**config.mk**
```make
export PLATFORM = asap7
export DESIGN_NAME = bus_arb_n
export DESIGN_NICKNAME = d
export VERILOG_FILES = /design/src/rtl/bus_arb_n.sv
export SDC_FILE = /design/constraint.sdc
export NUM_CORES = 1
export LEC_CHECK = 0
export ABC_AREA = 1
export BUFFER_PORTS_ARGS = -buffer_cell BUFx2_ASAP7_75t_R
export CAP_MARGIN = 10
export CORE_MARGIN = 0.75
export CORE_UTILIZATION = 25
export CORNER = BC
export CTS_CLUSTER_SIZE = 28
export DETAILED_ROUTE_END_ITERATION = 7
export GPL_TIMING_DRIVEN = 1
export SYNTH_ARGS = -nofsm -noshare
export SYNTH_HDL_FRONTEND = slang
export SYNTH_SLANG_ARGS = --single-unit
```
**constraint.sdc**
```tcl
# times in ps, capacitances in fF
create_clock -name wb_clk -period 250 [get_ports wb_clk]
set_input_delay 50 -clock wb_clk [delete_from_list [all_inputs] [get_ports wb_clk]]
set_output_delay 50 -clock wb_clk [all_outputs]
set_load 2 [all_outputs]
```
**src/rtl/bus_arb_n.sv**
```systemverilog
// N-channel Wishbone-classic read arbiter: fixed-priority or round-robin selection onto one
// downstream slave, with one-hot grant, abort tracking and an optional per-transaction timeout.
//
// state | meaning
// IDLE  | no owner; grant = 0; any request is arbitrated on the next edge
// GRANT | owner holds the slave; returns to IDLE on ack, owner abort or timeout
module bus_arb_n #(
   parameter int N       = 4,
   parameter int AW      = 32,
   parameter int DW      = 32,
   parameter int MODE    = 0,
   parameter int TIMEOUT = 0
) (
   input  logic            wb_clk,
   input  logic            wb_rst_n,
   input  logic [N-1:0]    m_cyc,
   input  logic [N*AW-1:0] m_adr,
   output logic [N-1:0]    m_ack,
   output logic [N*DW-1:0] m_rdt,
   output logic [N-1:0]    m_err,
   output logic            x_cyc,
   output logic [AW-1:0]   x_adr,
   input  logic            x_ack,
   input  logic [DW-1:0]   x_rdt,
   output logic [N-1:0]    grant,
   output logic            busy
);

   localparam int OW = (N > 1) ? $clog2(N) : 1;
   localparam int CW = (TIMEOUT > 0) ? $clog2(TIMEOUT + 1) : 1;
   localparam logic [CW-1:0] CNT_LAST = (TIMEOUT > 0) ? CW'(TIMEOUT - 1) : '0;
   localparam logic [CW-1:0] CNT_MAX  = (TIMEOUT > 0) ? CW'(TIMEOUT) : '0;

   typedef enum logic {IDLE, GRANT} state_t;

   state_t        state, state_nxt;
   logic [OW-1:0] owner;
   logic [OW-1:0] ptr;
   logic [OW-1:0] win;
   logic          win_vld;
   logic [CW-1:0] cnt;
   logic          expire;

   // Iterate from lowest to highest precedence so the last hit wins.
   always_comb begin
      win     = '0;
      win_vld = |m_cyc;
      if (MODE == 0) begin
         for (int i = N - 1; i >= 0; i--) begin
            if (m_cyc[i]) win = OW'(i);
         end
      end else begin
         for (int j = N; j >= 1; j--) begin
            if (m_cyc[(int'(ptr) + j) % N]) win = OW'((int'(ptr) + j) % N);
         end
      end
   end

   assign busy   = (state == GRANT);
   assign x_cyc  = (state == GRANT) && m_cyc[owner];
   assign expire = (TIMEOUT > 0) && (cnt == CNT_LAST);

   // Ack beats a simultaneous expiry; an aborted owner gets neither.
   always_comb begin
      m_ack = '0;
      m_err = '0;
      m_rdt = '0;
      if (x_cyc && x_ack) begin
         m_ack[owner]                   = 1'b1;
         m_rdt[int'(owner) * DW +: DW]  = x_rdt;
      end else if (x_cyc && expire) begin
         m_err[owner] = 1'b1;
      end
   end

   always_comb begin
      state_nxt = state;
      case (state)
         IDLE:    if (win_vld) state_nxt = GRANT;
         GRANT:   if (!x_cyc || x_ack || expire) state_nxt = IDLE;
         default: state_nxt = IDLE;
      endcase
   end

   always_ff @(posedge wb_clk or negedge wb_rst_n) begin
      if (!wb_rst_n) begin
         state <= IDLE;
         grant <= '0;
         owner <= '0;
         x_adr <= '0;
         cnt   <= '0;
         ptr   <= OW'(N - 1);
      end else begin
         state <= state_nxt;
         if (state == IDLE) begin
            if (win_vld) begin
               grant <= {{(N-1){1'b0}}, 1'b1} << win;
               owner <= win;
               x_adr <= m_adr[int'(win) * AW +: AW];
               cnt   <= '0;
               ptr   <= win;
            end
         end else begin
            if (state_nxt == IDLE) begin
               grant <= '0;
            end else if (cnt != CNT_MAX) begin
               cnt <= cnt + CW'(1);
            end
         end
      end
   end

endmodule
```
After elaboration in Yosys (flattened, before gate mapping)

Index checks and enable logic that the tools add are counted.

Flip-flop bits (word level): 39
Output and inout port bits: 174
Logic and storage cells: 39

Muxes and demuxes: 16
Shift operators: 4
$add $sub $neg: 1
Bitwise operators: 2
Equality and inequality tests: 1
Order comparisons: 2
Reduce and logical (&&, ||, !) cells: 9

Operators with widths:

| cell                                                                          | number |
|---|---|
| 128-bit bitwise AND                                                           | 1 |
| 128-bit 2-to-1 mux                                                            | 1 |
| 32-bit by 33-bit variable shift with 128-bit output (first input constant)    | 1 |
| 128-bit by 8-bit variable part select with 32-bit output                      | 1 |
| 32-bit by 33-bit variable part select with 128-bit output                     | 1 |
| 7-bit negation with 33-bit output                                             | 1 |
| 4-bit 2-to-1 mux                                                              | 4 |
| 2-bit 2-to-1 mux                                                              | 4 |
| 1-bit 2-to-1 mux                                                              | 4 |
| 2-bit AND reduction                                                           | 2 |
| 4-bit OR reduction                                                            | 1 |
| 1-bit by 2-bit left shift with 4-bit output (first input constant)            | 1 |
| 1-bit logical AND                                                             | 3 |
| 2-bit by 3-bit less-than comparator with 1-bit output (second input constant) | 1 |
| 1-bit binary-select mux with 2-bit select                                     | 1 |
| 1-bit demux with 2-bit select                                                 | 1 |
| 2-bit by 1-bit >= comparator with 1-bit output (second input constant)        | 1 |
| 2-bit inequality test (second input constant)                                 | 1 |
| 1-bit case mux with 2 select lines                                            | 1 |
| 2-bit nonzero test                                                            | 1 |
| 1-bit zero test                                                               | 1 |
| 1-bit logical OR                                                              | 1 |
| 1-bit inverter                                                                | 1 |

Depth between registers and ports, before layout

Gate-level depths: netlist (run 1).

Depth in word-level cells: 9
Mapped depth: 9

Least setup slack after synthesis (run 1)

No wires, ideal clock.

Path kind: register to output
From: reg owner[0]
To: out m_rdt[10]
Data arrival time: 177.3 ps
Path slack: 22.7 ps
Cell stages (with the launch flop): 10
Required time: 200.0 ps
Buffers on the path: 2
Path through: DFFASRHQNx1 > BUFx6f > INVx2 > NAND2x1 > AOI21x1 > OAI21x1 > NOR2x2 > NAND2x2 > BUFx6f > NOR2x1

Word-level cells in the longest chain between the ends: 5
Elaborated cells between the ends (all ways): 9

Ends and longest elaborated chain:

| element                                                                   | line | source |
|---|---|---|
| from (decl)                                                               | 37   | `logic [OW-1:0] owner;` |
| from (signal assigned)                                                    | 98   | `owner <= win;` |
| branches (longest 4 deep; another with 7-bit negation with 33-bit output) | n/a  |  |
| 128-bit 2-to-1 mux *                                                      | 68   | `if (x_cyc && x_ack) begin` |
| to (decl)                                                                 | 19   | `output logic [N*DW-1:0] m_rdt,` |

Every way passes the cells marked *. The select of a mux whose other input is x is not followed.

Worst setup path in the final report (run 1)

From: reg owner[0]
To: out m_rdt[119]

The elaborated chain is that of the path after synthesis.

==> results of run 1 <==
[worst max-delay path, delay by kind of cell (launching register included)]
family / cells / cell delay [ps]
flip-flops: 1 / 58
buffers and inverters: 3 / 58
AO/OA/AOI/OAI: 2 / 24
AND/OR/NAND/NOR: 3 / 52
[layout make-up]
cell class,count,area share
Multi-Input combinational cell,431,0.422
Timing Repair Buffer,374,0.304
Inverter,147,0.0646
Tie cell,43,0.0187
Tap cell,120,0.0347
Sequential cell,39,0.147
Clock buffer,8,0.00882
[placed cells by master, fill, tap and decap left out]
master,instances
INVx1,142
NAND2x2,4
NAND2x1,41
BUFx2,245
NOR2x2,9
BUFx12,1
DFFASRHQNx1,39
AND3x1,68
BUFx3,114
AO22x1,1
BUFx6f,12
BUFx4,5
TIEHIx1,39
NOR2x1,128
OAI21x1,36
INVx2,4
AO21x2,2
AND2x4,1
TIELOx1,4
AO21x1,5
BUFx12f,4
INVx3,1
OR2x2,1
AOI21x1,100
BUFx10,1
AND2x2,35
[path summary, 6_finish.rpt]
check                              to  cells past startpoint
setup reg to reg             grant[0]                      9
setup / recovery           m_rdt[119]                      8
max in group asynchronous   x_adr[28]                      1
hold reg to reg              grant[1]                      2
hold / removal               x_adr[6]                      1
min in group wb_clk          x_adr[7]                      5
[power by group]
part           internal, mW  switching [mW]  total (mW)
Clock                0.0851          0.0819       0.167
Combinational         0.532           0.764        1.30
Sequential            0.407          0.0395       0.447
Total                  1.02           0.885        1.91
[state kept, by name, indices dropped and copies added, names as in the netlist]
signal	flops
busy	1
grant	4
owner	2
x_adr	32
[stage by stage]
stage	total power, mW	hold WS (ps)
after floorplan	1.34	33.1
after global placement	1.69	47.1
after CTS	1.91	29.6
final	1.91	26.7
after global routing	2.00	27.5
after detailed placement	1.69	47.0
[layer usage]
layer,global-route usage,vias up,part of all wire
M6,0,0,0
M3,0.150,494,0.43
M5,0.0328,2,0.066
M4,0.0451,131,0.15
M2,0.172,3343,0.36
M1,-,2721,-
M7,0,-,0
[kinds of logic (layout without fill, tap and decap cells)]
logic type	Yosys count	count (layout)	share of synthesized area
AO/OA/AOI/OAI	144	144	0.244
AND/OR/NAND/NOR	287	287	0.373
buffers and inverters	198	529	0.164
other	2	43	0.00129
flip-flops	39	39	0.217
[what timing repair did]
action                                  CTS  global route
setup buffers                             5             2
cloned                                    1             1
endpoints found under the setup margin  132           132
hold endpoints to repair                  0             0
gates resized for setup                  82            29
pin swaps                                 1             3
[cell usage after synthesis, types with 3 or more instances]
cell type,instances,area share
NAND2x1,42,0.054
AND2x2,36,0.046
NOR2x1,136,0.17
INVx1,143,0.092
AND3x1,68,0.087
BUFx6f,11,0.024
DFFASRHQNx1,39,0.22
AOI21x1,100,0.17
AO21x1,6,0.0077
OAI21x1,36,0.062
INVx2,3,0.0026
NAND2x2,3,0.0064
BUFx3,8,0.010
BUFx2,31,0.033
==> impl_metrics.yaml, run 1 <==
synth:
  ys_ff_latch: 39
  synthesis.area_um2: 68.0
  synthArstFlopShare: 1.00
  ys.flop_type: "DFFASRHQNx1"
  yosys_warnings: 1
  synth-seq-area-share: 0.217
  syn_inst: 670
  synth_cell_type_count: 22
  postSynthAreaPerCell_um2: 0.102
floorplan:
  ios: 341
  initial_core_util: 0.255
  die_area_um2: 324
  die_w_um: 18.0
  coreArea_um2: 267
  die_y_um: 18.0
  num_rows: 60
timing:
  rsz0062_at_grt: "yes"
  setup_violations: 131
  fin_tns_setup_ps: -5155
  max_clock_freq_mhz: 3410
  fin_ws_ps: -43.5
  relSlewSlack: 0.554
  fin_crit_sh: 1.17
  hold_violations: 0
  final_max_slew_viol_count: 0
  worst_pin_slew_ps: 143
  fin_worst_skew_ps: 2.39
  period_needed_ps: 293
outcome:
  status: "finished with violations"
  violations: "negative setup slack"
final_layout:
  syn_to_final_growth_pct: 48.2
  fillers: 1431
  num-nets-final: 1208
  post-route-util: 0.378
  num_antenna_cells: 0
  multi_input_area_um2: 42.6
  instances_no_fill: 1162
  regArea_um2: 14.8
  drive_gt1_frac: 0.421
  finalInstanceArea_um2: 101
critical_path:
  crit_slowest_cell: "DFFASRHQNx1"
  critPathLaunch: "owner[0]"
  worst_ep_arrival_time_ps: 243
  crit_path_start_kind: "register"
  reg2reg_slack_ps: 65
  crit_chain: "INVx2 > NAND2x1 > AOI21x1 > OAI21x1 > NOR2x2 > BUFx10 > AND3x1 > BUFx2"
  r2r-start: "owner[0]"
  cp_slowest_stage_delay_ps: 58
  end_kind: "output port"
  crit_fanout: 32
  crit_required_ps: 200
  crit_type: "reg2out"
drt:
  wl_mm: 2.20
  vias: 6691
  wl_m3_um: 946
  antenna_left: 0
  drcViolationCount: 0
  dr.pass1.iters: 3
  drt-initial-drc-count: 104
  wl_per_cell_um: 1.89
  viasPerCell: 5.76
  wl_m4_um: 324
  wl_m2_um: 783
min_path:
  hp-class: "in2async"
grt:
  grt_max_degree: 40
  grt_pass1_wl_mm: 3.37
  grt_pass1_vias: 6617
  grt_overflow_total: 0
  track_usage: 0.0809
power_and_ir_drop:
  ir_drop_uv: 7040
  pwr_density_cell_mw_per_mm2: 18900
  leakagePower_nw: 58.9
clocking:
  postCtsHoldBufs: 0
  cts-htree-levels: 2
  tritoncts: "done"
  clock_latency_ps: 43
  cts-root-buf: "BUFx4"
  cts_buffers: 5
  clock_path_buffers: 2
  clock_sinks: 39
  path_clk_slew_ps: 18
run:
  maxCapViolCount: 0
place:
  gp_congestion: 0.547
  port_buffers: 336
  dp_hpwl_mm: 1.79
  place_inst: 1145
  pre_cts_ws_ps: 5.76
  place_area_um2: 96.7
No activity file was read; power rests on OpenSTA's default activity.
==> run 2, diff against run 1 <==
- ABC_CLOCK_PERIOD_IN_PS: default -> 250
- CAP_MARGIN: 10 -> default
- CELL_PAD_IN_SITES_DETAIL_PLACEMENT: default -> 1
- CELL_PAD_IN_SITES_GLOBAL_PLACEMENT: default -> 2
- CORE_UTILIZATION: 25 -> 24
- PLACE_DENSITY_LB_ADDON: default -> 0.1
==> run 2 against run 1 <==
The run still ends with negative setup slack unresolved. Clock skew grew 0.62 ps. Global-route usage grew 0.42 points. Cell area grew 1.3%. Die area grew 3.8%. Setup slack gained 4.3 ps. Clock power grew 13%. Sequential cell count is the same. Core utilization shrank 1.4 points. Cell count grew 0.77%. Power grew 1.9%. Sequential power is essentially flat. Critical path type unchanged. Critical endpoint is now m_rdt[72]. Largest cell class unchanged.
==> impl_metrics.yaml, run 2 (same netlist as run 1, synthesis figures left out) <==
drt:
  antenna_left: 0
  wl_mm: 2.39
  wl_per_cell_um: 2.04
  viasPerCell: 5.80
  drt-initial-drc-count: 78
  wl_m3_mm: 1.07
  wl_m2_um: 906
  drcViolationCount: 0
  dr.pass1.iters: 4
  wl_m4_um: 224
  vias: 6791
power_and_ir_drop:
  pwr_density_cell_mw_per_mm2: 19000
  leakagePower_nw: 60.1
  ir_drop_uv: 4530
clocking:
  tritoncts: "done"
  cts_buffers: 5
  cts-htree-levels: 2
  clock_latency_ps: 43
  clock_sinks: 39
  path_clk_slew_ps: 20
  cts-root-buf: "BUFx4"
  clock_path_buffers: 2
timing:
  relSlewSlack: 0.531
  final_max_slew_viol_count: 0
  fin_ws_ps: -39.2
  rsz0062_at_grt: "yes"
  fin_crit_sh: 1.16
  max_clock_freq_mhz: 3460
  hold_violations: 0
  fin_worst_skew_ps: 3.01
  period_needed_ps: 289
  setup_violations: 132
  worst_pin_slew_ps: 150
  fin_tns_setup_ps: -4616
  holdWs_ps: 21.7
grt:
  grt_overflow_total: 0
  grt_pass1_wl_mm: 3.64
  use_m4: 0.0373
  grtUsagem2: 0.176
  grt_pass1_vias: 6842
  track_usage: 0.0851
  grt_max_degree: 66
  top_usage_layer: "M2"
  use_m3: 0.167
floorplan:
  coreArea_um2: 281
  initial_core_util: 0.242
  ios: 341
  num_rows: 62
  die_area_um2: 336
  die_y_um: 18.3
  die_w_um: 18.3
run:
  maxCapViolCount: 0
place:
  place_area_um2: 97.6
  port_buffers: 336
  gp_congestion: 0.556
  dp_hpwl_mm: 1.97
outcome:
  violations: "negative setup slack"
  status: "finished with violations"
min_path:
  hp-class: "in2async"
critical_path:
  crit_type: "reg2out"
  end_kind: "output port"
  worst_ep_arrival_time_ps: 239
  crit_path_start_kind: "register"
  crit_required_ps: 200
  crit_fanout: 14
final_layout:
  largest_register_ffs: 32
  finalInstanceArea_um2: 102
  reg_top3: "x_adr x32, grant x4, owner x2"
  num_antenna_cells: 0
  final_common_cell: "BUFx2"
  num-nets-final: 1213
  largest-register: "x_adr"
  fillers: 1965
  drive_gt1_frac: 0.425
  layout_common_cells: "BUFx2 (236), INVx1 (143), NOR2x1 (126), BUFx3 (121), AOI21x1 (100)"
  syn_to_final_growth_pct: 50.2
## run 2: worst max-delay path, cell delays in order (launching register included)
cell,delay [ps]
DFFASRHQNx1,56
INVx2,13
NAND2x1,11
AOI21x1,8
OAI21x1,16
NOR2x2,19
NAND2x2,19
BUFx6f,21
NOR2x1,11
BUFx3,15
## run 2: stage by stage
| step | setup WS, ps | power, mW | instances | util |
|---|---|---|---|---|
| finish | -39.2 | 1.95 | 1171 | 0.363 |
| global route | -50.2 | 2.04 | 1171 | 0.363 |
| CTS | -39.5 | 1.95 | 1167 | 0.359 |
| detailed placement | 1.24 | 1.72 | 1155 | 0.347 |
| global placement | 4.03 | 1.72 | 1155 | 0.347 |
| floorplan | 22.7 | 1.34 | 711 | - |
## run 2: worst paths after layout
kind	slack [ps]	from	to	cells past startpoint
max in group asynchronous	191	wb_rst_n	grant[2]	1
setup reg to reg	69	owner[0]	grant[0]	9
min in group wb_clk	29	m_adr[107]	x_adr[11]	5
hold reg to reg	47	grant[2]	grant[2]	2
setup / recovery	-39	owner[0]	m_rdt[72]	9
hold / removal	22	wb_rst_n	x_adr[17]	1
## run 2: final cells by class
type                       count  area (µm²)  area share
clock buffer                   7       0.919     0.00899
clock inverter                 1       0.321     0.00314
inverter                     147        6.50      0.0637
multi-input combinational    431        42.7       0.418
sequential                    39        14.8       0.145
tap                          124        3.62      0.0354
tie                           43        1.88      0.0184
timing repair buffer         379        31.5       0.308
## run 2: per-layer routing
layer,vias up,share of wire
M1,2731,-
M2,3417,0.38
M3,440,0.45
M4,203,0.094
M5,0,0.075
M6,0,0
M7,-,0
## run 2: where the power goes
group	internal (mW)	switching (mW)
clock	0.0967	0.0908
sequential	0.407	0.0390
combinational	0.542	0.770
total	1.05	0.900
## run 2: what timing repair did
action / in CTS / in global routing
setup buffers: 4 / 2
endpoints found under the setup margin: 132 / 132
hold buffers: 0 / 0
gates cloned: 0 / 2
resized for setup: 102 / 23
pin swaps: 4 / 2
==> run 3, diff against run 2 <==
- CELL_PAD_IN_SITES_DETAIL_PLACEMENT: 1 -> default
- CELL_PAD_IN_SITES_GLOBAL_PLACEMENT: 2 -> default
- CORE_UTILIZATION: 24 -> 46
- PLACE_DENSITY: default -> 0.84
- PLACE_DENSITY_LB_ADDON: 0.1 -> default
==> run 3 against run 2 <==
The flow still finishes with violations (negative setup slack). Sequential cell count stayed put. Clock-buffer cell count is 1 higher. Combinational power is 3% higher. Clock power is 10% lower. Largest cell class unchanged. Largest power group unchanged.
==> impl_metrics.yaml, run 3 (same netlist as run 1, synthesis figures left out) <==
timing:
  fin_crit_sh: 1.14
  fin_worst_skew_ps: 1.59
  fin_ws_ps: -36.0
  period_needed_ps: 286
  hold_violations: 0
  worst_pin_slew_ps: 138
  final_max_slew_viol_count: 0
  max_clock_freq_mhz: 3500
  setup_violations: 133
  relSlewSlack: 0.568
  holdWs_ps: 25.5
  rsz0062_at_grt: "yes"
critical_path:
  crit_slowest_cell: "DFFASRHQNx1"
  cp_top_family: "simple AND/OR/NAND/NOR gates"
  worst_ep_arrival_time_ps: 236
  path_depth: 9
  crit_type: "reg2out"
  reg2regPathDepth: 12
  cp_slowest_stage_delay_ps: 40
  crit_chain: "BUFx3 > NAND2x1 > AOI21x1 > OAI21x1 > NOR2x2 > NAND2x2 > BUFx3 > NOR2x1 > BUFx2"
  path_buf_inv: 3
  crit_required_ps: 200
  crit_path_start_kind: "register"
  crit_fanout: 6
  cpMostUsedCell: "BUFx3"
  end_kind: "output port"
place:
  gp_congestion: 0.608
  place_inst: 1115
  dp_hpwl_mm: 1.64
  place_area_um2: 96.0
  port_buffers: 336
final_layout:
  final_common_cell: "BUFx2"
  num_antenna_cells: 0
  largest-register: "x_adr"
  largest_register_ffs: 32
  instances_no_fill: 1139
  syn_to_final_growth_pct: 49.8
  num-nets-final: 1217
  finalInstanceArea_um2: 102
  post-route-util: 0.706
  layout_common_cells: "BUFx2 (231), INVx1 (142), BUFx3 (128), NOR2x1 (115), AOI21x1 (100)"
  drive_gt1_frac: 0.439
  reg_top3: "x_adr x32, grant x4, owner x2"
drt:
  wl_per_cell_um: 1.82
  drt-initial-drc-count: 151
  drcViolationCount: 0
  viasPerCell: 6.06
  wl_m3_um: 981
  vias: 6901
  antenna_left: 0
  wl_m2_um: 576
  top_layer: "M5"
  dr.pass1.iters: 5
  wl_m4_um: 386
  wl_mm: 2.07
power_and_ir_drop:
  p_sw_frac: 0.459
  pwr-share-comb: 0.688
  internal_power_mw: 1.06
  switching_power_mw: 0.897
  clock_power_share: 0.086
  ir_drop_uv: 7820
  seq_power_share: 0.226
  pwr_density_cell_mw_per_mm2: 19200
  leakagePower_nw: 60.9
run:
  maxCapViolCount: 0
floorplan:
  num_rows: 44
  coreArea_um2: 144
  die_w_um: 13.7
  ios: 341
  die_area_um2: 187
  die_y_um: 13.7
  initial_core_util: 0.471
clocking:
  cts-htree-levels: 2
  clock_path_buffers: 2
  cts-root-buf: "BUFx4"
  clock_latency_ps: 41
  clock_sinks: 39
  postCtsHoldBufs: 0
  tritoncts: "done"
  cts_buffers: 5
  path_clk_slew_ps: 18
outcome:
  status: "finished with violations"
  violations: "negative setup slack"
grt:
  grt_pass1_vias: 6510
  grt_overflow_total: 0
  grt_max_degree: 40
  grt_pass1_wl_mm: 3.03
  track_usage: 0.127
min_path:
  hp-class: "in2async"
## run 3: layer usage
metal | track usage | up-vias
M7 | 0 | -
M6 | 0 | 0
M5 | 0.0343 | 0
M4 | 0.0728 | 149
M3 | 0.269 | 650
M2 | 0.243 | 3363
M1 | - | 2739
## run 3: path summary, 6_finish.rpt
check	from	to	slack, ps
worst max-delay path	owner[0]	m_rdt[50]	-36
max in group asynchronous	wb_rst_n	x_adr[4]	192
min in group wb_clk	m_adr[127]	x_adr[31]	32
worst min register to register	grant[3]	grant[3]	48
worst min-delay path	wb_rst_n	x_adr[14]	25
worst max register to register	owner[0]	grant[0]	46
## run 3: what timing repair did
action / CTS / global route
endpoints found under the setup margin: 132 / 133
gates resized for setup: 16 / 132
setup buffers: 8 / 3
gates cloned: 4 / 1
pin swaps: 2 / 4
## run 3: power groups by stage
stage | clock, mW | sequential (mW) | combinational (mW)
finish | 0.169 | 0.441 | 1.35
global route | 0.175 | 0.446 | 1.41
CTS | 0.170 | 0.442 | 1.29
detailed placement | 0 | 0.459 | 1.22
global placement | 0 | 0.456 | 1.21
floorplan | 0 | 0.449 | 0.891
## run 3: area by class of cell
cell class / count / area (µm²)
Multi-Input combinational cell: 431 / 43.3
Fill cell: 756 / 42.5
Timing Repair Buffer: 383 / 31.9
Sequential cell: 39 / 14.8
Inverter: 147 / 6.53
Tap cell: 88 / 2.57
Tie cell: 43 / 1.88
Clock buffer: 8 / 0.933
## run 3: stage by stage
step                      TNS [ps]  setup slack [ps]  power, mW
final                        -4136             -36.0       1.96
after CTS                    -4077             -34.5       1.90
after floorplan                  0              22.7       1.34
after global routing         -5499             -47.7       2.03
after global placement       -66.5             -2.10       1.67
after detailed placement      -709             -8.27       1.68
## run 3: worst reg2reg max path, delay by kind of cell (launching register included)
family	cells	stage delay [ps]
AND/OR/NAND/NOR	3	33
flip-flops	1	40
AO/OA/AOI/OAI	3	29
buffers and inverters	6	91
